<file path="config.mk">
export PLATFORM = asap7
export DESIGN_NAME = bldcm_ramp_commutator
export DESIGN_NICKNAME = d
export VERILOG_FILES = /design/src/rtl/bldcm_ramp_commutator.sv
export SDC_FILE = /design/constraint.sdc
export NUM_CORES = 1
export LEC_CHECK = 0
export BUFFER_PORTS_ARGS = -buffer_cell BUFx2_ASAP7_75t_R
export CORE_MARGIN = 1.2
export CORE_UTILIZATION = 57
export CORNER = WC
export DETAILED_ROUTE_END_ITERATION = 16
export GPL_TIMING_DRIVEN = 0
export HOLD_SLACK_MARGIN = 12.0
export PLACE_DENSITY = 0.8
export RECOVER_POWER = 25
export SLEW_MARGIN = 30
export SYNTH_ARGS = -nofsm -noshare
export SYNTH_HDL_FRONTEND = slang
export SYNTH_SLANG_ARGS = --single-unit
</file>
<file path="constraint.sdc">
# times in ps, capacitances in fF
create_clock -name iClock -period 1070 [get_ports iClock]
set_input_delay 160.5 -clock iClock [delete_from_list [all_inputs] [get_ports iClock]]
set_output_delay 160.5 -clock iClock [all_outputs]
set_load 1 [all_outputs]
</file>
<file path="src/rtl/bldcm_ramp_commutator.sv">
// Multi-channel 6-step BLDC commutator with per-channel soft-start/soft-stop divider ramp.
// Shared ramp prescaler and step size; each channel runs its own FSM and phase counter.
module bldcm_ramp_commutator #(
   parameter int unsigned          pNumCh      = 2,
   parameter int unsigned          pDivWidth   = 32,
   parameter int unsigned          pStepWidth  = 16,
   parameter logic [pDivWidth-1:0] pDivStart   = pDivWidth'(100000),
   parameter logic [pDivWidth-1:0] pDivMin     = pDivWidth'(1000),
   parameter int unsigned          pRampPeriod = 50000
) (
   input  logic                          iClock,
   input  logic                          iReset_n,
   input  logic [pNumCh-1:0]             iLatch,
   input  logic [pNumCh*pDivWidth-1:0]   iDivTarget,
   input  logic [pNumCh-1:0]             iDir,
   input  logic [pNumCh-1:0]             iRun,
   input  logic [pStepWidth-1:0]         iRampStep,
   output logic [pNumCh*3-1:0]           oPhase,
   output logic [pNumCh-1:0]             oPhaseTick,
   output logic [pNumCh*pDivWidth-1:0]   oDivCur,
   output logic [pNumCh-1:0]             oRunning,
   output logic [pNumCh-1:0]             oAtTarget
);

   localparam int unsigned W     = pDivWidth;
   localparam int unsigned W1    = pDivWidth + 1;
   localparam int unsigned PRE_W = (pRampPeriod > 1) ? $clog2(pRampPeriod) : 1;
   localparam logic [PRE_W-1:0] PRE_LAST = PRE_W'(pRampPeriod - 1);

   typedef enum logic [1:0] {ST_IDLE, ST_RAMP, ST_CRUISE, ST_STOPPING} state_t;

   // Move cur toward dst by step, landing exactly on dst; a zero step jumps straight there.
   function automatic logic [W-1:0] step_toward(input logic [W-1:0] cur,
                                                input logic [W-1:0] dst,
                                                input logic [pStepWidth-1:0] step);
      logic [W1-1:0] step_ext;
      logic [W1-1:0] gap;
      step_ext = W1'(step);
      gap      = (cur > dst) ? W1'(cur - dst) : W1'(dst - cur);
      if (step == '0 || step_ext >= gap) return dst;
      return (cur > dst) ? cur - W'(step) : cur + W'(step);
   endfunction

   // Zero is kept as the stop request; everything else is forced into the legal range.
   function automatic logic [W-1:0] clamp_target(input logic [W-1:0] raw);
      if (raw == '0) return '0;
      if (raw < pDivMin) return pDivMin;
      if (raw > pDivStart) return pDivStart;
      return raw;
   endfunction

   logic [PRE_W-1:0] pre_cnt;
   logic             ramp_tick;

   assign ramp_tick = (pre_cnt == PRE_LAST);

   always_ff @(posedge iClock) begin
      if (!iReset_n)      pre_cnt <= '0;
      else if (ramp_tick) pre_cnt <= '0;
      else                pre_cnt <= pre_cnt + PRE_W'(1);
   end

   for (genvar i = 0; i < pNumCh; i++) begin : g_ch
      state_t         state;
      state_t         state_nxt;
      logic [W-1:0]   target;
      logic [W-1:0]   div_cur;
      logic [W-1:0]   div_nxt;
      logic [W-1:0]   cnt;
      logic [2:0]     phase;
      logic           dir_pend;
      logic           dir_act;
      logic           phase_tick;
      logic           running;
      logic           at_target;
      logic           run_ok;
      logic           wrap;

      assign run_ok = iRun[i] && (target != '0);
      assign wrap   = (cnt >= div_cur - W'(1));

      always_comb begin
         state_nxt = state;
         div_nxt   = div_cur;
         case (state)
            ST_IDLE: begin
               div_nxt = pDivStart;
               if (run_ok) state_nxt = ST_RAMP;
            end
            ST_RAMP: begin
               if (!run_ok)                state_nxt = ST_STOPPING;
               else if (div_cur == target) state_nxt = ST_CRUISE;
               else if (ramp_tick)         div_nxt   = step_toward(div_cur, target, iRampStep);
            end
            ST_CRUISE: begin
               if (!run_ok)                state_nxt = ST_STOPPING;
               else if (target != div_cur) state_nxt = ST_RAMP;
            end
            ST_STOPPING: begin
               if (run_ok)                    state_nxt = ST_RAMP;
               else if (div_cur == pDivStart) state_nxt = ST_IDLE;
               else if (ramp_tick)            div_nxt   = step_toward(div_cur, pDivStart, iRampStep);
            end
            default: state_nxt = ST_IDLE;
         endcase
      end

      always_ff @(posedge iClock) begin
         if (!iReset_n) begin
            state      <= ST_IDLE;
            target     <= pDivStart;
            dir_pend   <= 1'b0;
            dir_act    <= 1'b0;
            div_cur    <= pDivStart;
            cnt        <= '0;
            phase      <= 3'd0;
            phase_tick <= 1'b0;
            running    <= 1'b0;
            at_target  <= 1'b0;
         end else begin
            state     <= state_nxt;
            div_cur   <= div_nxt;
            running   <= (state_nxt != ST_IDLE);
            at_target <= (state_nxt == ST_CRUISE);
            if (iLatch[i]) begin
               target   <= clamp_target(iDivTarget[i*W +: W]);
               dir_pend <= iDir[i];
            end
            // Direction only changes while stopped, on the way out of IDLE.
            if (state == ST_IDLE) begin
               cnt        <= '0;
               phase_tick <= 1'b0;
               if (state_nxt == ST_RAMP) dir_act <= dir_pend;
            end else if (wrap) begin
               cnt        <= '0;
               phase_tick <= 1'b1;
               if (dir_act) phase <= (phase == 3'd0) ? 3'd5 : phase - 3'd1;
               else         phase <= (phase == 3'd5) ? 3'd0 : phase + 3'd1;
            end else begin
               cnt        <= cnt + W'(1);
               phase_tick <= 1'b0;
            end
         end
      end

      assign oPhase[i*3 +: 3] = phase;
      assign oPhaseTick[i]    = phase_tick;
      assign oDivCur[i*W +: W] = div_cur;
      assign oRunning[i]      = running;
      assign oAtTarget[i]     = at_target;
   end

endmodule

</file>
<file path="asap7_excerpts/config.mk">
# From asap7/config.mk (excerpt)
# The design's config.mk overrides what is set with ?=.
export DONT_USE_CELLS          = *x1p*_ASAP7* *xp*_ASAP7*
export DONT_USE_CELLS          += SDF* ICG*
export IO_PLACER_H             ?= M4
export IO_PLACER_V             ?= M5
export PLACE_DENSITY ?= 0.60
export MIN_ROUTING_LAYER       ?= M2
export MIN_CLK_ROUTING_LAYER   ?= M4
export MAX_ROUTING_LAYER       ?= M7
</file>
<file path="asap7_excerpts/tech.lef">
# From asap7/lef/asap7_tech_1x_201209.lef (excerpt)
LAYER M2
  TYPE ROUTING ;
  DIRECTION HORIZONTAL ;
  WIDTH 0.018 ;
  PITCH 0.045 0.036 ;
END M2
LAYER M3
  TYPE ROUTING ;
  DIRECTION VERTICAL ;
  PITCH 0.036 ;
  WIDTH 0.018 ;
END M3
LAYER M4
  TYPE ROUTING ;
  DIRECTION HORIZONTAL ;
  PITCH 0.048 ;
  WIDTH 0.024 ;
END M4
LAYER M5
  TYPE ROUTING ;
  DIRECTION VERTICAL ;
  PITCH 0.048 ;
  WIDTH 0.024 ;
END M5
LAYER M6
  TYPE ROUTING ;
  DIRECTION HORIZONTAL ;
  PITCH 0.064 ;
  WIDTH 0.032 ;
END M6
LAYER M7
  TYPE ROUTING ;
  DIRECTION VERTICAL ;
  PITCH 0.064 ;
  WIDTH 0.032 ;
  TYPE ROUTING ;
  DIRECTION VERTICAL ;
END M7
# From asap7/lef/asap7sc7p5t_28_R_1x_220121a.lef (excerpt)
SITE asap7sc7p5t
  CLASS CORE ;
  SIZE 0.054 BY 0.270 ;
END asap7sc7p5t
</file>
<file path="asap7_excerpts/setRC.tcl">
# From asap7/setRC.tcl (excerpt)
# kohm/um and fF/um, for estimates until the routed wires are extracted.
set_layer_rc -layer M2 -resistance 4.62311E-02 -capacitance 1.84542E-01
set_layer_rc -layer M3 -resistance 3.63251E-02 -capacitance 1.53955E-01
set_layer_rc -layer M4 -resistance 2.03083E-02 -capacitance 1.89434E-01
set_layer_rc -layer M5 -resistance 1.93005E-02 -capacitance 1.71593E-01
set_layer_rc -layer M6 -resistance 1.18619E-02 -capacitance 1.76146E-01
set_layer_rc -layer M7 -resistance 1.25311E-02 -capacitance 1.47030E-01
set_wire_rc -signal -resistance 3.23151E-02 -capacitance 1.73323E-01
set_wire_rc -clock -resistance 5.13971E-02 -capacitance 1.44549E-01
</file>
<file path="asap7_excerpts/cells.lib">
/* Excerpt of the cell library that the flow read, with its values unchanged. Cells: for some kinds
   of gate, the type with the most instances after synthesis (run 1). Some cells of the worst setup
   path after synthesis (run 1) are included. Delay tables are given for some arcs of that path, cut
   to the rows and columns near its slews and loads. Where several tables fit an arc's edges, the
   slowest sets its delay; tables that set no delay on this path are left out. The other tables are
   samples, cut to their first index points. Units and nominal conditions, the same in each file,
   are given once. Other cells, attributes and tables are omitted. */
/* asap7/lib/NLDM/asap7sc7p5t_AO_RVT_SS_nldm_211120.lib.gz */
library (asap7sc7p5t_AO_RVT_SS_nldm_211120) {
  delay_model : table_lookup;
  capacitive_load_unit (1,ff);
  leakage_power_unit : "1pW";
  time_unit : "1ps";
  voltage_unit : "1V";
  nom_temperature : 100;
  nom_voltage : 0.63;
  operating_conditions (PVT_0P63V_100C) {
    process : 1;
    temperature : 100;
    voltage : 0.63;
  }
  lu_table_template (delay_template_7x7_x1) {
    variable_1 : input_net_transition;
    variable_2 : total_output_net_capacitance;
  }
  cell (AO21x1_ASAP7_75t_R) {
    area : 0.08748;
    leakage_power () {
      value : 1595.57;
    }
    pin (Y) {
      direction : output;
      function : "(A1 * A2) + (B)";
      timing () {
        related_pin : "A2";
        timing_sense : positive_unate;
        timing_type : combinational;
        cell_fall (delay_template_7x7_x1) {
          index_1 ("10, 20, 40");
          index_2 ("0.72, 1.44, 2.88");
          values ( \
            "29.8134, 34.3991, 42.2846", \
            "32.7014, 37.2763, 45.1823", \
            "38.4522, 42.9665, 50.8931" \
          );
        }
      }
    }
    pin (A1) {
      direction : input;
      capacitance : 0.514506;
    }
    pin (A2) {
      direction : input;
      capacitance : 0.528252;
    }
    pin (B) {
      direction : input;
      capacitance : 0.529141;
    }
  }
}
/* asap7/lib/NLDM/asap7sc7p5t_INVBUF_RVT_SS_nldm_220122.lib.gz */
library (asap7sc7p5t_INVBUF_RVT_SS_nldm_211120) {
  lu_table_template (delay_template_7x7_x1) {
    variable_1 : input_net_transition;
    variable_2 : total_output_net_capacitance;
  }
  cell (BUFx2_ASAP7_75t_R) {
    area : 0.0729;
    leakage_power () {
      value : 1885.9;
    }
    pin (Y) {
      direction : output;
      function : "A";
    }
    pin (A) {
      direction : input;
      capacitance : 0.5065;
    }
  }
  cell (BUFx3_ASAP7_75t_R) {
    area : 0.08748;
    pin (Y) {
      direction : output;
      function : "A";
      timing () {
        related_pin : "A";
        timing_sense : positive_unate;
        timing_type : combinational;
        cell_fall (delay_template_7x7_x1) {
          index_1 ("10, 20, 40, 80");
          index_2 ("2.88, 5.76, 11.52, 23.04");
          values ( \
            "29.8185, 35.4588, 45.4512, 64.3912", \
            "33.4763, 39.1304, 49.1311, 68.0859", \
            "40.4033, 46.0787, 56.0753, 74.8951", \
            "51.3206, 57.2445, 67.4644, 86.3942" \
          );
        }
      }
    }
    pin (A) {
      direction : input;
      capacitance : 0.587707;
    }
  }
}
/* asap7/lib/NLDM/asap7sc7p5t_OA_RVT_SS_nldm_211120.lib.gz */
library (asap7sc7p5t_OA_RVT_SS_nldm_211120) {
  lu_table_template (delay_template_7x7_x1) {
    variable_1 : input_net_transition;
    variable_2 : total_output_net_capacitance;
  }
  cell (OA31x2_ASAP7_75t_R) {
    area : 0.2187;
    pin (Y) {
      direction : output;
      function : "(A1 * B1) + (A2 * B1) + (A3 * B1)";
      timing () {
        related_pin : "A1";
        timing_sense : positive_unate;
        timing_type : combinational;
        cell_fall (delay_template_7x7_x1) {
          index_1 ("10, 20, 40");
          index_2 ("1.44, 2.88, 5.76");
          values ( \
            "38.4523, 43.871, 52.6922", \
            "40.4413, 45.8513, 54.667", \
            "43.9835, 49.3887, 58.1775" \
          );
        }
      }
    }
    pin (A1) {
      direction : input;
      capacitance : 0.82115;
    }
    pin (A2) {
      direction : input;
      capacitance : 0.825409;
    }
    pin (A3) {
      direction : input;
      capacitance : 1.00409;
    }
    pin (B1) {
      direction : input;
      capacitance : 0.466158;
    }
  }
}
/* asap7/lib/NLDM/asap7sc7p5t_SIMPLE_RVT_SS_nldm_211120.lib.gz */
library (asap7sc7p5t_SIMPLE_RVT_SS_nldm_211120) {
  lu_table_template (delay_template_7x7_x1) {
    variable_1 : input_net_transition;
    variable_2 : total_output_net_capacitance;
  }
  power_lut_template (power_template_7x7_x1) {
    variable_1 : input_transition_time;
    variable_2 : total_output_net_capacitance;
  }
  cell (AND2x2_ASAP7_75t_R) {
    area : 0.08748;
    leakage_power () {
      value : 2258.46;
    }
    pin (Y) {
      direction : output;
      function : "(A * B)";
    }
    pin (A) {
      direction : input;
      capacitance : 0.447496;
    }
    pin (B) {
      direction : input;
      capacitance : 0.490388;
    }
  }
  cell (AND3x1_ASAP7_75t_R) {
    area : 0.08748;
    pin (Y) {
      direction : output;
      function : "(A * B * C)";
      timing () {
        related_pin : "A";
        timing_sense : positive_unate;
        timing_type : combinational;
        cell_fall (delay_template_7x7_x1) {
          index_1 ("40, 80");
          index_2 ("1.44, 2.88, 5.76");
          values ( \
            "35.6471, 42.928, 56.9762", \
            "43.3676, 50.9563, 65.2074" \
          );
        }
      }
    }
    pin (A) {
      direction : input;
      capacitance : 0.548668;
    }
    pin (B) {
      direction : input;
      capacitance : 0.511133;
    }
    pin (C) {
      direction : input;
      capacitance : 0.510343;
    }
  }
  cell (FAx1_ASAP7_75t_R) {
    area : 0.20412;
    pin (CON) {
      direction : output;
      function : "(!A * !B) + (!A * !CI) + (!B * !CI)";
      timing () {
        related_pin : "CI";
        timing_sense : negative_unate;
        timing_type : combinational;
        when : "(!A * B)";
        cell_rise (delay_template_7x7_x1) {
          index_1 ("40, 80");
          index_2 ("0.72, 1.44, 2.88");
          values ( \
            "38.159, 47.5405, 66.3862", \
            "48.9991, 60.1423, 78.7871" \
          );
        }
      }
    }
    pin (SN) {
      direction : output;
      function : "(A * B * !CI) + (A * !B * CI) + (!A * B * CI) + (!A * !B * !CI)";
    }
    pin (A) {
      direction : input;
      capacitance : 1.68142;
    }
    pin (B) {
      direction : input;
      capacitance : 1.83977;
    }
    pin (CI) {
      direction : input;
      capacitance : 1.3961;
    }
  }
  cell (NAND2x1_ASAP7_75t_R) {
    area : 0.08748;
    leakage_power () {
      value : 1019.9;
    }
    pin (Y) {
      direction : output;
      function : "(!A) + (!B)";
      timing () {
        related_pin : "A";
        timing_sense : negative_unate;
        timing_type : combinational;
        cell_rise (delay_template_7x7_x1) {
          index_1 ("10, 20, 40");
          index_2 ("0.72, 1.44, 2.88");
          values ( \
            "16.7544, 21.5823, 30.9931", \
            "20.3222, 25.1208, 34.5319", \
            "27.0473, 32.5429, 42.1174" \
          );
        }
      }
    }
    pin (A) {
      direction : input;
      capacitance : 0.924899;
    }
    pin (B) {
      direction : input;
      capacitance : 0.924444;
    }
  }
  cell (XNOR2x2_ASAP7_75t_R) {
    area : 0.16038;
    leakage_power () {
      value : 3279.96;
    }
    pin (Y) {
      direction : output;
      function : "(A * B) + (!A * !B)";
      internal_power () {
        related_pin : "B";
        when : "!A";
        rise_power (power_template_7x7_x1) {
          index_1 ("5, 10");
          index_2 ("1.44, 2.88");
          values ( \
            "0.379542, 0.384957", \
            "0.376069, 0.38137" \
          );
        }
      }
    }
    pin (A) {
      direction : input;
      capacitance : 0.902191;
    }
    pin (B) {
      direction : input;
      capacitance : 0.858791;
    }
  }
}
</file>
# --- After elaboration in Yosys (flattened, before gate mapping) ---
# Cells that the tools add are included.
op_classes:
  n_lt_le_gt_ge: 14
  n_bitwise: 3
  muxes: 110
  n_reduce_logical: 30
  n_eq_ne: 31
  add_sub_neg: 21
ops:
  columns: ["operator", "count"]
  rows:
  - ["two-way mux 32 bit", 36]
  - ["one-hot mux 32 bit (3 select lines)", 2]
  - ["greater-or-equal comparator 16 x 33 -> 1 bit", 4]
  - ["two-way mux 33 bit", 4]
  - ["subtractor 32 x 32 -> 33 bit", 4]
  - ["greater-than comparator 32 x 17 -> 1 bit, second input constant", 4]
  - ["subtractor 17 x 32 -> 33 bit, first input constant", 2]
  - ["subtractor 32 x 17 -> 33 bit, second input constant", 2]
  - ["adder 32 x 1 -> 32 bit, second input constant", 2]
  - ["adder 32 x 16 -> 32 bit", 2]
  - ["== test 32 x 17 -> 1 bit, second input constant", 2]
  - ["== test 32 bit", 2]
  - ["greater-or-equal comparator 32 bit", 2]
  - ["greater-than comparator 32 bit", 2]
  - ["zero test 32 bit", 2]
  - ["less-than comparator 32 x 10 -> 1 bit, second input constant", 2]
  - ["inequality test 32 bit", 2]
  - ["nonzero test 32 bit", 2]
  - ["subtractor 32 x 1 -> 32 bit, second input constant", 2]
  - ["subtractor 32 x 16 -> 32 bit", 2]
  - ["two-way mux 1 bit", 46]
  - ["two-way mux 2 bit", 14]
  - ["inequality test 2 bit, second input constant", 12]
  - ["two-way mux 3 bit", 6]
  - ["other kinds (20)", 49]
totals:
  out_inout_bits: 76
  word_cells: 230
  ff_bits: 228

# --- Longest topological paths before layout ---
# Gate-level depths: netlist (run 1).
logic_depth:
  word_depth: 14
  mapped_depth: 26
  ltp_nobuf: 20

# --- Worst setup path after synthesis (run 1) ---
# No wires, ideal clock.
synth_timing:
  path_type: "reg-to-reg"
  from: "register g_ch[1].div_cur[0]"
  to: "register g_ch[1].div_cur[11]"
  arrival_ps: 1137.6
  n_path_buf: 7
  setup_time_ps: 28.2
  path_stages_with_launch: 26
  slack_ps: -95.8
  synth_period_minus_slack_ps: 1165.8
  path_cell_list: "DFFHQNx1 -> BUFx2 -> INVx1 -> NAND2x1 -> FAx1 -> INVx1 -> AND3x1 -> AO21x1 -> AO21x1 -> BUFx3 -> AO221x1 -> BUFx3 -> BUFx2 -> AO21x1 -> OAI22x1 -> XNOR2x2 -> OR4x1 -> OR5x1 -> OR4x1 -> OA31x2 -> BUFx3 -> BUFx4f -> BUFx3 -> NAND2x1 -> OA211x2 -> OA21x2"
synth_via:
  elab_chain_cells: 14
  word_cells_on_any_way: 40
  classes_between: "6 x add/sub; 4 x order compare; 4 x eq/ne; 23 x mux; 3 x reduce/logical"
synth_rtl:
  columns: ["element", "line", "text"]
  rows:
  - ["start: declaration", "67", "logic [W-1:0] div_cur;"]
  - ["start signal: assignment", "114", "div_cur <= pDivStart;"]
  - ["start signal: assignment", "122", "div_cur <= div_nxt;"]
  - ["subtractor 17 x 32 -> 33 bit (tied with other cells)", "39", "gap = (cur > dst) ? W1'(cur - dst) : W1'(dst - cur);"]
  - ["two-way mux 33 bit", "39", null]
  - ["greater-or-equal comparator 16 x 33 -> 1 bit", "40", "if (step == '0 || step_ext >= gap) return dst;"]
  - ["logical OR 1 bit", "40", null]
  - ["two-way mux 1 bit", "40", null]
  - ["two-way mux 1 bit (on tied branches)", "102, 93", null]
  - ["two-way mux 1 bit (on tied branches)", "101, 92", null]
  - ["two-way mux 1 bit (on tied branches)", "100, 91", null]
  - ["two-way mux 1 bit", "85", "case (state)"]
  - ["two-way mux 32 bit", "41", "return (cur > dst) ? cur - W'(step) : cur + W'(step);"]
  - ["two-way mux 32 bit (on tied branches)", "102, 93", null]
  - ["two-way mux 32 bit (on tied branches)", "101, 92", null]
  - ["two-way mux 32 bit (on tied branches)", "100, 91", null]
  - ["one-hot mux 32 bit (3 select lines)", "85", null]
# Several ways; a longest one is shown, not always the timed one. The select of a mux whose other input is x is not followed.
# A chain may end at the register's enable or synchronous reset.

# --- Worst setup path in the final report (run 1) ---
layout_timing:
  from: "register g_ch[0].div_cur[0]"
  to: "register g_ch[0].div_cur[10]"
layout_via:
  elab_chain_cells: 14
  word_cells_on_any_way: 40
  classes_between: "6 x add/sub; 4 x order compare; 4 x eq/ne; 23 x mux; 3 x reduce/logical"
layout_rtl:
  columns: ["element", "line"]
  rows:
  - ["start: declaration", "67"]
  - ["start signal: assignment", "114"]
  - ["start signal: assignment", "122"]
  - ["subtractor 17 x 32 -> 33 bit (tied with other cells)", "39"]
  - ["two-way mux 33 bit", "39"]
  - ["greater-or-equal comparator 16 x 33 -> 1 bit", "40"]
  - ["logical OR 1 bit", "40"]
  - ["two-way mux 1 bit", "40"]
  - ["two-way mux 1 bit (on tied branches)", "102, 93"]
  - ["two-way mux 1 bit (on tied branches)", "101, 92"]
  - ["two-way mux 1 bit (on tied branches)", "100, 91"]
  - ["two-way mux 1 bit", "85"]
  - ["two-way mux 32 bit", "41"]
  - ["two-way mux 32 bit (on tied branches)", "102, 93"]
  - ["two-way mux 32 bit (on tied branches)", "101, 92"]
  - ["two-way mux 32 bit (on tied branches)", "100, 91"]
  - ["one-hot mux 32 bit (3 select lines)", "85"]
# Several ways; a longest one is shown, not always the timed one. The select of a mux whose other input is x is not followed.

# --- Cells and area after synthesis (run 1), for the excerpt's cell types ---
synth_cells_by_type:
  columns: ["lib_cell", "count", "area_um2"]
  rows:
  - ["NAND2x1", 286, 25.019]
  - ["AND2x2", 280, 24.494]
  - ["BUFx2", 272, 19.829]
  - ["AND3x1", 253, 22.132]
  - ["XNOR2x2", 237, 38.010]
  - ["AO21x1", 233, 20.383]
  - ["OA31x2", 13, 2.843]
  - ["FAx1", 12, 2.449]
  - ["BUFx3", 7, 0.612]
  - ["types not in the excerpt (41)", 1913, 242.757]
  - ["all cells", 3506, 398.530]

# --- Worst setup path after synthesis (run 1), arc by arc ---
# No wires, ideal clock.
synth_path_start:
  path_type: "reg-to-reg"
  launch_clock_arrival_ps: 0.0
synth_arcs:
  columns: ["lib_cell", "pins", "edges", "in_slew_ps", "fanout", "load_fF", "arc_delay_ps"]
  rows:
  - ["DFFHQNx1", "CLK -> QN", "rise -> fall", 0.0, 3, 1.68, 77.6]
  - ["BUFx2", "A -> Y", "fall -> fall", 42.6, 10, 5.74, 53.2]
  - ["INVx1", "A -> Y", "fall -> rise", 35.7, 7, 4.35, 44.7]
  - ["NAND2x1", "A -> Y", "rise -> fall", 67.9, 3, 2.81, 34.9]
  - ["FAx1", "CI -> CON", "fall -> rise", 44.6, 4, 2.40, 61.5]
  - ["INVx1", "A -> Y", "rise -> fall", 104.7, 3, 1.65, 37.8]
  - ["AND3x1", "A -> Y", "fall -> fall", 40.8, 2, 1.59, 36.6]
  - ["AO21x1", "B -> Y", "fall -> fall", 21.2, 1, 0.53, 34.0]
  - ["AO21x1", "A2 -> Y", "fall -> fall", 13.8, 1, 0.59, 30.1]
  - ["BUFx3", "A -> Y", "fall -> fall", 14.1, 7, 5.06, 35.6]
  - ["AO221x1", "B1 -> Y", "fall -> fall", 24.2, 1, 0.59, 44.9]
  - ["BUFx3", "A -> Y", "fall -> fall", 17.9, 10, 6.19, 39.1]
  - ["[2 not listed]", null, null, null, null, null, null]
  - ["OAI22x1", "A1 -> Y", "fall -> rise", 21.9, 1, 0.86, 20.5]
  - ["XNOR2x2", "B -> Y", "rise -> fall", 38.9, 1, 0.52, 57.5]
  - ["OR4x1", "D -> Y", "fall -> fall", 14.4, 1, 0.48, 56.6]
  - ["OR5x1", "A -> Y", "fall -> fall", 19.9, 1, 0.51, 58.7]
  - ["OR4x1", "B -> Y", "fall -> fall", 23.8, 1, 0.82, 57.9]
  - ["OA31x2", "A1 -> Y", "fall -> fall", 23.5, 1, 0.59, 37.9]
  - ["BUFx3", "A -> Y", "fall -> fall", 16.5, 10, 7.28, 40.5]
  - ["BUFx4f", "A -> Y", "fall -> fall", 31.3, 10, 7.73, 42.6]
  - ["BUFx3", "A -> Y", "fall -> fall", 26.6, 10, 9.11, 47.2]
  - ["NAND2x1", "A -> Y", "fall -> rise", 37.2, 1, 0.36, 23.4]
  - ["OA211x2", "B -> Y", "rise -> rise", 22.4, 1, 0.51, 39.3]
  - ["OA21x2", "A1 -> Y", "rise -> rise", 16.6, 1, 0.52, 30.3]
synth_path_end:
  arrival_ps: 1137.6
  t_required_ps: 1041.8
  slack_ps: -95.8

==> flow_summary.yaml, run 1 <==
cts:
  cts_buffers: 17
  cts_max_level: 4
  cts_sinks: 198
  cts_root_buffer: "BUFx8"
  cts.reportedPaths.clkPinSlew_ps: 25
  clk_latency_ps: 131
  cts_tree: "built"
  hold_buffers: 0
  clock_path_buffers: 2
sta:
  max_freq_ghz: 0.926
  setup_viol_count_final: 15
  worst_slew_pin_slew_ps: 168
  maxSlewViolCount: 0
  setup_tns_ps: -63.1
  finalCriticalPeriod_ps: 1080
  timing.final.ws_setup_ps: -9.91
  final-hold-violation-count: 0
  slew_headroom_pct: 47.5
  period_share_pct: 101
  rsz0062_at_grt: "yes"
  finClkSkew_ps: 18.7
synth:
  synthCells: 3506
  ys_ff_latch: 198
  ys_seq_area_share_pct: 14.5
  yosysUniqueCellTypes: 50
  yosys_warnings: 1
  syn-num-nets: 3606
  syn_avg_cell_area_um2: 0.114
  ys_async_sr_fraction_pct: 0
  syn_area_um2: 399
  ys.flop_type: "DFFHQNx1"
global_route:
  grt.overflow.total: 0
  grt_use_total_pct: 16.4
  grt_pass1_vias: 30400
  grt_pass1_wl_mm: 17.2
  grt_max_degree: 19
floorplanning:
  die_w_um: 28.8
  die-area_um2: 832
  coreArea_um2: 690
  num_rows: 97
  start_util_pct: 57.7
  io_pins: 164
  die_height_um: 28.8
placement:
  hpwl_mm: 9.41
  placed_area_um2: 418
  io_buffers: 157
  dp_cells: 3906
  place_congestion: 0.673
worst_setup_path:
  crit_fanout: 10
  arrival_ps: 1176
  r2r-start: "g_ch[0].div_cur[0]"
  crit_buf_inv: 4
  start_kind: "register"
  cpMaxStageDelayCell: "DFFHQNx1"
  cp_top_family: "compound AO/OA/AOI/OAI gates"
  reg2reg_slack_ps: -10
  cp.depth: 20
  worst_setup_path_end_kind: "register"
  reg2regPathDepth: 20
  crit_start: "g_ch[0].div_cur[0]"
  crit_required_ps: 1166
  crit_path_cell_trace: "BUFx6f, INVx6, NAND2x2, FAx1, INVx1, AO221x2, AND3x4, OA31x2, OA31x2, AOI211x1, XNOR2x2, OR3x1, OR5x1, OR4x1, OR4x1, OA211x2, BUFx6f, OA211x2, OAI21x1, AO221x1"
  setup.worst_path.end: "g_ch[0].div_cur[10]"
  criticalPathCategory: "reg -> reg"
  r2r_end: "g_ch[0].div_cur[10]"
  critical_path.max_stage_delay_ps: 87
finish:
  layout_common_cells: "BUFx2, AND2x2, NAND2x1"
  drive_above_1_share_pct: 47.5
  register_area_um2: 57.8
  multiInputGateArea_um2: 312
  fillers: 3823
  num_antenna_cells: 0
  fin_area_um2: 438
  area_growth_syn_to_layout_pct: 9.94
  layout_commonest_cell: "BUFx2"
  finalNetCount: 3874
  final_cells: 4030
route:
  drt_pass1_iterations: 5
  route.vias.total: 36100
  viasPerCell: 8.95
  routedWlPerCell_um: 2.96
  drtAntennaViolNets: 0
  drc: 0
  drt_wl_total_mm: 11.9
  drt_iter0_markers: 966
status:
  violations: "setup timing"
  status: "complete, but fails checks"
power:
  power_leakage_nw: 5720
  vdd_ir_drop_max_mv: 1.57
  power_density_nw_per_um2: 3500
min_path:
  hp-class: "reg -> reg"
flow_run:
  maxCapViolations: 0
## logic make-up after synthesis
| family | after synthesis | synth area share [%] |
|---|---|---|
| and+or+nand+nor | 1410 | 32.8 |
| AOI/OAI and AO/OA | 989 | 29.5 |
| buffers and inverters | 510 | 7.70 |
| xor gates and xnor gates | 293 | 11.8 |
| DFF | 198 | 14.5 |
| adders and majority gates | 106 | 3.71 |
## worst min path at each step
| stage | startpoint | end | depth (start not counted) |
|---|---|---|---|
| global placement | g_ch[0].cnt[31] | g_ch[0].cnt[31] | 1 |
| CTS | iDivTarget[12] | g_ch[0].target[12] | 3 |
| global route | iDivTarget[11] | g_ch[0].target[11] | 3 |
| finish | g_ch[0].cnt[31] | g_ch[0].cnt[31] | 1 |
| detailed placement | g_ch[0].cnt[31] | g_ch[0].cnt[31] | 1 |
| floorplan | g_ch[0].cnt[31] | g_ch[0].cnt[31] | 1 |
## synth_stat cells (48+ instances only)
library cell / instances / area, um^2
DFFHQNx1: 198 / 57.7
AO32x1: 54 / 6.30
XOR2x2: 56 / 8.98
AO22x1: 50 / 6.56
NOR2x1: 115 / 10.1
OA211x2: 139 / 16.2
XNOR2x2: 237 / 38.0
AND2x2: 280 / 24.5
OR2x2: 111 / 9.71
OR4x1: 53 / 5.41
MAJx2: 94 / 12.3
AO21x1: 233 / 20.4
OAI21x1: 90 / 10.5
INVx1: 228 / 9.97
AOI21x1: 48 / 5.60
OR3x1: 118 / 10.3
AND4x1: 86 / 8.78
NAND2x1: 286 / 25.0
AND3x1: 253 / 22.1
AO221x1: 52 / 7.58
OA21x2: 189 / 19.3
BUFx2: 272 / 19.8
## flip-flops by register name (all words and copies together), names as in the netlist
name and cells:
g_ch.phase 6, g_ch.target 34, pre_cnt 16, g_ch.div_cur 64
g_ch.at_target 2, g_ch.dir_act 2, g_ch.state 4, g_ch.cnt 64
g_ch.dir_pend 2, g_ch.running 2, g_ch.phase_tick 2
## what timing repair did
action	4_1_cts	5_1_grt
endpoints found under the hold margin	0	0
endpoints found under the setup margin	127	120
pin swaps	39	52
setup buffers	69	34
gates cloned	2	1
gates resized for setup	71	39
## through the flow
stage	util (%)	power, mW	setup WS, ps	hold WS [ps]
finish	63.5	1.53	-9.91	87.8
floorplan	-	1.14	-2.25	82.7
global placement	60.5	1.27	-115	86.6
detailed placement	60.5	1.28	-122	87.7
global route	63.5	1.56	-20.5	87.2
CTS	63.0	1.50	0.0154	81.5
## power by group
part	leakage [nW]	internal, mW	total (mW)	switching [mW]
logic	5020	0.575	1.14	0.557
registers	530	0.186	0.192	0.00573
clock network	177	0.121	0.203	0.0816
## per-layer routing
metal | global-route usage [%] | vias up | routed length [um]
M7 | 0 | - | 0
M6 | 0 | 0 | 25
M5 | 2.84 | 32 | 301
M4 | 7.34 | 378 | 2140
M3 | 32.0 | 3468 | 5460
M2 | 38.1 | 19200 | 3990
M1 | - | 13000 | -
## layout make-up
type | count | area share, %
timing repair buffer | 261 | 4.63
inverter | 229 | 2.35
multi-input combinational | 2798 | 71.2
tap | 243 | 1.62
clock buffer | 24 | 1.67
buffer | 269 | 4.88
sequential | 198 | 13.2
clock inverter | 8 | 0.489
(Power assumes the default switching activity.)
==> run 2: changes to the inputs <==
--- a/config.mk
+++ b/config.mk
@@ -5,6 +5,7 @@
 export SDC_FILE = /design/constraint.sdc
 export NUM_CORES = 1
 export LEC_CHECK = 0
+export ABC_AREA = 1
 export BUFFER_PORTS_ARGS = -buffer_cell BUFx2_ASAP7_75t_R
 export CORE_MARGIN = 1.2
 export CORE_UTILIZATION = 57
==> run 2 against run 1 <==
  * Critical endpoint is now g_ch[1].div_cur[30]
  * Synthesized cell count is 24% higher
  * Flip-flop and latch count unchanged
  * The flow now finishes without violations
  * Setup slack improved by 22 ps
  * Final cell count grew 20%
  * Via count is 4.1% higher
  * First-iteration DRC count down 33%
==> flow_summary.yaml, run 2 <==
cts:
  cts_root_buffer: "BUFx8"
  clk_latency_ps: 130
  cts_tree: "built"
  cts.reportedPaths.clkPinSlew_ps: 28
  hold_buffers: 0
  cts_buffers: 17
  cts_max_level: 4
  clock_path_buffers: 2
  cts_sinks: 198
finish:
  area_growth_syn_to_layout_pct: 6.87
  fillers: 4436
  finalNetCount: 4650
  multiInputGateArea_um2: 349
  largestRegisters: "g_ch.cnt: 64 flops, g_ch.div_cur: 64 flops, g_ch.target: 34 flops"
  fin_util_pct: 61.7
  final_cells: 4821
  register_area_um2: 57.8
  layout_commonest_cell: "INVx1"
  drive_above_1_share_pct: 25.4
  layout_common_cells: "INVx1, NAND2x1, NOR2x1"
  num_antenna_cells: 0
sta:
  worst_slew_pin_slew_ps: 220
  final-hold-violation-count: 0
  setup_viol_count_final: 0
  period_share_pct: 98.9
  maxSlewViolCount: 0
  finalCriticalPeriod_ps: 1058
  max_freq_ghz: 0.945
  finClkSkew_ps: 18.3
  holdWs_ps: 66.0
  slew_headroom_pct: 31.1
global_route:
  grt_pass1_wl_mm: 18.0
  grt_use_total_pct: 15.3
  grt_max_degree: 23
  grt_pass1_vias: 32900
  grt_use_m3_pct: 29.7
  grt_util_m4_pct: 6.29
  grt.overflow.total: 0
  use_m2_pct: 36.4
  grt_busiest_layer: "M2"
floorplanning:
  die-area_um2: 930
  num_rows: 103
  die_w_um: 30.5
  coreArea_um2: 779
  start_util_pct: 57.8
  io_pins: 164
  die_height_um: 30.5
synth:
  ys.flop_type: "DFFHQNx1"
  syn_avg_cell_area_um2: 0.103
  ys_seq_area_share_pct: 12.8
  synthCells: 4353
  syn_area_um2: 450
  ys_async_sr_fraction_pct: 0
  synth.top_cell.area_share_pct: 12.8
  yosys-top-cells-count: "INVx1, NAND2x1, NOR2x1"
  yosysMostFrequentCell: "INVx1"
  yosysUniqueCellTypes: 46
  synthTopCellsByArea: "DFFHQNx1, NAND2x1, NOR2x1"
  ys_ff_latch: 198
  synth_area_leader_cell: "DFFHQNx1"
  yosys_warnings: 1
  syn-num-nets: 4453
placement:
  place_congestion: 0.651
  io_buffers: 155
  dp_cells: 4768
  hpwl_mm: 10.2
worst_setup_path:
  start_kind: "register"
  setup.worst_path.end: "g_ch[1].div_cur[30]"
  arrival_ps: 1154
  worst_setup_path_end_kind: "register"
  crit_start: "g_ch[1].div_cur[18]"
  crit_required_ps: 1166
  r2r-start: "g_ch[1].div_cur[18]"
  crit_fanout: 10
  reg2reg_slack_ps: 12
  reg2regPathDepth: 22
  r2r_end: "g_ch[1].div_cur[30]"
  criticalPathCategory: "reg -> reg"
power:
  p_sw_mw: 0.619
  power_density_nw_per_um2: 2630
  power_frac_clock_pct: 15.5
  p_int_mw: 0.642
  p_sw_share_pct: 48.9
  vdd_ir_drop_max_mv: 1.73
  comb_power_share_pct: 69.1
  seq_power_share_pct: 15.4
  power_mw: 1.27
  power_leakage_nw: 5720
min_path:
  hp-class: "in -> reg"
  hold_path_depth: 2
route:
  viasPerCell: 7.79
  drt_pass1_iterations: 5
  drt_wl_total_mm: 12.1
  drt_iter0_markers: 649
  drtAntennaViolNets: 0
  drc: 0
  route.vias.total: 37600
  routedWlPerCell_um: 2.51
status:
  status: "complete, no violations"
flow_run:
  maxCapViolations: 0
[run 2: cell types whose count changed after synthesis, moves of 196 or more]
cell	change
NAND2x1	+295
AOI21x1	+346
NOR2x1	+433
INVx1	+358
XNOR2x2	-224
OAI21x1	+196
[run 2: how the worst min path moves through the flow]
stage	endpoint	start
after global routing	g_ch[1].dir_pend	iDir[1]
after detailed placement	pre_cnt[2]	pre_cnt[2]
after CTS	g_ch[1].dir_pend	iDir[1]
after floorplan	pre_cnt[2]	pre_cnt[2]
final	g_ch[1].dir_pend	iDir[1]
after global placement	pre_cnt[2]	pre_cnt[2]
[run 2: layout make-up]
type | count | share of cell area, %
buffer | 177 | 3.09
inverter | 625 | 5.93
clock buffer | 18 | 1.19
sequential | 198 | 12.0
clock inverter | 14 | 0.845
multi-input combinational | 3353 | 72.6
timing repair buffer | 178 | 2.81
tap | 258 | 1.56
[run 2: worst max-delay path: stages, from the launching register on]
cell      delay (ps)
DFFHQNx1         115
NAND2x1           75
NOR2x2            61
AND2x2            57
NAND3x1           24
NOR2x1            24
NAND2x1           82
INVx2             79
NOR2x2            76
NOR2x1            38
OAI21x1           31
AND3x1            44
NOR2x1            19
NAND2x1           22
NOR2x1            21
NAND2x1           28
OAI21x1           21
OAI21x1           34
NAND3x1           36
INVx2             23
BUFx3             57
AOI21x1           31
AOI21x1           21
[run 2: kinds of logic after synthesis]
kind of cell | Yosys count | synth area share, %
DFF | 198 | 12.8
xor gates and xnor gates | 208 | 7.41
adders and majority gates | 27 | 0.981
buffers and inverters | 802 | 9.70
AOI/OAI and AO/OA | 1224 | 29.3
and+or+nand+nor | 1894 | 39.8
[run 2: stage by stage]
stage	setup WS, ps	TNS, ps	area, um^2
2_1_floorplan	148	0	450
3_3_place_gp	-4.08	-10.3	469
3_5_place_dp	-3.71	-5.37	469
4_1_cts	-2.35	-2.35	479
5_1_grt	-0.857	-0.857	481
6_report	11.8	0	481
[run 2: layer usage]
| layer | up-vias | share of wire (%) | wire, um |
|---|---|---|---|
| M7 | - | 0.13 | 16 |
| M6 | 4 | 0.16 | 20 |
| M5 | 24 | 2.0 | 246 |
| M4 | 257 | 17 | 2070 |
| M3 | 2881 | 46 | 5570 |
| M2 | 20000 | 35 | 4200 |
| M1 | 14400 | - | - |
[run 2: power groups by stage]
stage	combinational, mW	clock [mW]	sequential [mW]
after floorplan	0.754	0	0.200
after global placement	0.851	0	0.202
after detailed placement	0.859	0	0.202
after CTS	0.862	0.197	0.196
after global routing	0.908	0.202	0.196
final	0.875	0.196	0.196
[run 2: repair_timing]
action	CTS	global route
endpoints found under the setup margin	12	73
gates resized for setup	6	10
setup buffers	3	18
pin swaps	0	3
==> run 3: changes to the inputs <==
--- a/config.mk
+++ b/config.mk
@@ -8,14 +8,13 @@
 export ABC_AREA = 1
 export BUFFER_PORTS_ARGS = -buffer_cell BUFx2_ASAP7_75t_R
 export CORE_MARGIN = 1.2
-export CORE_UTILIZATION = 57
+export CORE_UTILIZATION = 60
 export CORNER = WC
 export DETAILED_ROUTE_END_ITERATION = 16
 export GPL_TIMING_DRIVEN = 0
 export HOLD_SLACK_MARGIN = 12.0
 export PLACE_DENSITY = 0.8
 export RECOVER_POWER = 25
-export SLEW_MARGIN = 30
 export SYNTH_ARGS = -nofsm -noshare
 export SYNTH_HDL_FRONTEND = slang
 export SYNTH_SLANG_ARGS = --single-unit
==> constraint.sdc (replaced) <==
# times in ps, capacitances in fF
create_clock -name iClock -period 1200 [get_ports iClock]
set_input_delay 180 -clock iClock [delete_from_list [all_inputs] [get_ports iClock]]
set_output_delay 180 -clock iClock [all_outputs]
set_load 1 [all_outputs]
==> run 3 against run 2 <==
  * Utilization is 3.1 points higher
  * Setup slack improved by 57 ps
  * Flip-flop and latch count unchanged
  * Non-clock buffer count fell by 23
  * Global-route usage is 0.74 points higher
  * Count of clock-buffer cells in the layout rose by 2
==> flow_summary.yaml, run 3 (synthesis gave the netlist of run 2 again) <==
floorplanning:
  num_rows: 100
  io_pins: 164
  start_util_pct: 61.0
  die_height_um: 29.8
  die-area_um2: 888
  die_w_um: 29.8
  coreArea_um2: 738
status:
  status: "complete, no violations"
cts:
  clock_path_buffers: 2
  cts_tree: "built"
  postCtsSetupRepairBufs: 0
  cts.reportedPaths.clkPinSlew_ps: 25
  cts_root_buffer: "BUFx8"
  cts_max_level: 4
  clk_latency_ps: 132
  cts_buffers: 17
  cts_sinks: 198
  hold_buffers: 0
  ctsResizeCount: 0
route:
  drtAntennaViolNets: 0
  drc: 0
  drt_iter0_markers: 727
  routedWlPerCell_um: 2.55
  drt_pass1_iterations: 6
  viasPerCell: 7.83
  drt_wl_total_mm: 12.2
  route.vias.total: 37500
global_route:
  grt.overflow.total: 0
  grt_pass1_wl_mm: 18.0
  grt_use_total_pct: 16.1
  grt_pass1_vias: 33000
  grt_max_degree: 22
worst_setup_path:
  r2r_end: "g_ch[1].div_cur[31]"
  reg2regPathDepth: 25
  arrival_ps: 1229
  start_kind: "register"
  reg2reg_slack_ps: 69
  criticalPathCategory: "reg -> reg"
  r2r-start: "g_ch[1].div_cur[15]"
  worst_setup_path_end_kind: "register"
  crit_required_ps: 1298
  crit_fanout: 10
finish:
  layout_common_cells: "INVx1, NAND2x1, NOR2x1"
  fillers: 4291
  layout_commonest_cell: "INVx1"
  register_area_um2: 57.7
  final_cells: 4791
  largestRegisters: "g_ch.cnt: 64 flops, g_ch.div_cur: 64 flops, g_ch.target: 34 flops"
  multiInputGateArea_um2: 349
  num_antenna_cells: 0
  finalNetCount: 4627
  area_growth_syn_to_layout_pct: 6.22
  drive_above_1_share_pct: 24.5
min_path:
  hold_path_depth: 2
  min-delay-start: "iDir[1]"
  hp-class: "in -> reg"
  holdPathEnd: "g_ch[1].dir_pend"
power:
  power_density_nw_per_um2: 2360
  vdd_ir_drop_max_mv: 1.56
  power_leakage_nw: 5630
sta:
  rsz0062_at_grt: "no"
  period_share_pct: 94.3
  setup_viol_count_final: 0
  setup_tns_ps: 0
  finClkSkew_ps: 21.5
  worst_slew_pin_slew_ps: 255
  final-hold-violation-count: 0
  max_freq_ghz: 0.884
  maxSlewViolCount: 0
  finalCriticalPeriod_ps: 1131
  slew_headroom_pct: 20.5
flow_run:
  maxCapViolations: 0
placement:
  place_congestion: 0.680
  dp_cells: 4759
  io_buffers: 155
  hpwl_mm: 10.3
## run 3: cell count changes in the layout (fill, tap and decap cells not counted), sizes merged
cell / previous run / this run
BUF: 373 / 352
INV: 629 / 626
CKINVDC: 10 / 11
## run 3: how the worst max path moves through the flow
stage                        start                  end  slack, ps
2_1_floorplan   g_ch[0].div_cur[2]   g_ch[0].div_cur[3]        278
3_3_place_gp   g_ch[1].div_cur[18]  g_ch[1].div_cur[30]        129
3_5_place_dp   g_ch[1].div_cur[18]  g_ch[1].div_cur[30]        120
4_1_cts        g_ch[1].div_cur[18]  g_ch[1].div_cur[30]        115
5_1_grt        g_ch[1].div_cur[15]  g_ch[1].div_cur[29]         47
6_report       g_ch[1].div_cur[15]  g_ch[1].div_cur[31]         69
## run 3: routing by layer
layer	track usage (%)	routed length, um	share of wire [%]	up-vias
M1	-	-	-	14400
M2	37.7	4210	34	19900
M3	31.1	5590	46	2958
M4	7.57	2210	18	221
M5	2.07	199	1.6	24
M6	0	26	0.21	0
M7	0	0	0	-
## run 3: worst max-delay path: stages (launching register included)
cell,delay [ps]
DFFHQNx1,85
INVx1,90
NAND2x1,66
NAND2x2,53
NOR2x2,38
NAND2x1,40
INVx2,30
NAND2x2,31
INVx1,23
AOI21x1,34
OAI21x1,53
INVx3,53
NOR2x1,45
INVx1,32
NAND2x1,20
XOR2x2,49
OR2x2,28
NOR2x1,17
NAND2x1,27
INVx1,19
NAND2x1,32
OAI21x1,49
BUFx6f,59
NOR2x2,61
NAND2x1,31
AOI21x1,22
## run 3: layout make-up
cell class	instances	area share (%)
Buffer	177	3.09
Clock buffer	20	1.32
Sequential cell	198	12.1
Clock inverter	12	0.820
Inverter	625	5.87
Timing Repair Buffer	155	2.36
Multi-Input combinational cell	3353	72.9
Tap cell	251	1.53
## run 3: where the power goes
group,switching [mW],total [mW],internal (mW),leakage (nW)
clock,0.0787,0.177,0.0977,172
combinational,0.462,0.780,0.313,4930
sequential,0.00784,0.175,0.166,535
total,0.548,1.13,0.577,5630
## run 3: stage by stage
step | utilization, % | hold WS, ps | total power [mW] | setup WS [ps] | area (um^2)
floorplan | - | 93.1 | 0.851 | 278 | 450
global placement | 63.6 | 94.3 | 0.941 | 129 | 469
detailed placement | 63.6 | 95.0 | 0.948 | 120 | 469
CTS | 64.9 | 77.0 | 1.12 | 115 | 479
global route | 64.8 | 81.6 | 1.17 | 46.7 | 478
finish | 64.8 | 87.3 | 1.13 | 68.9 | 478
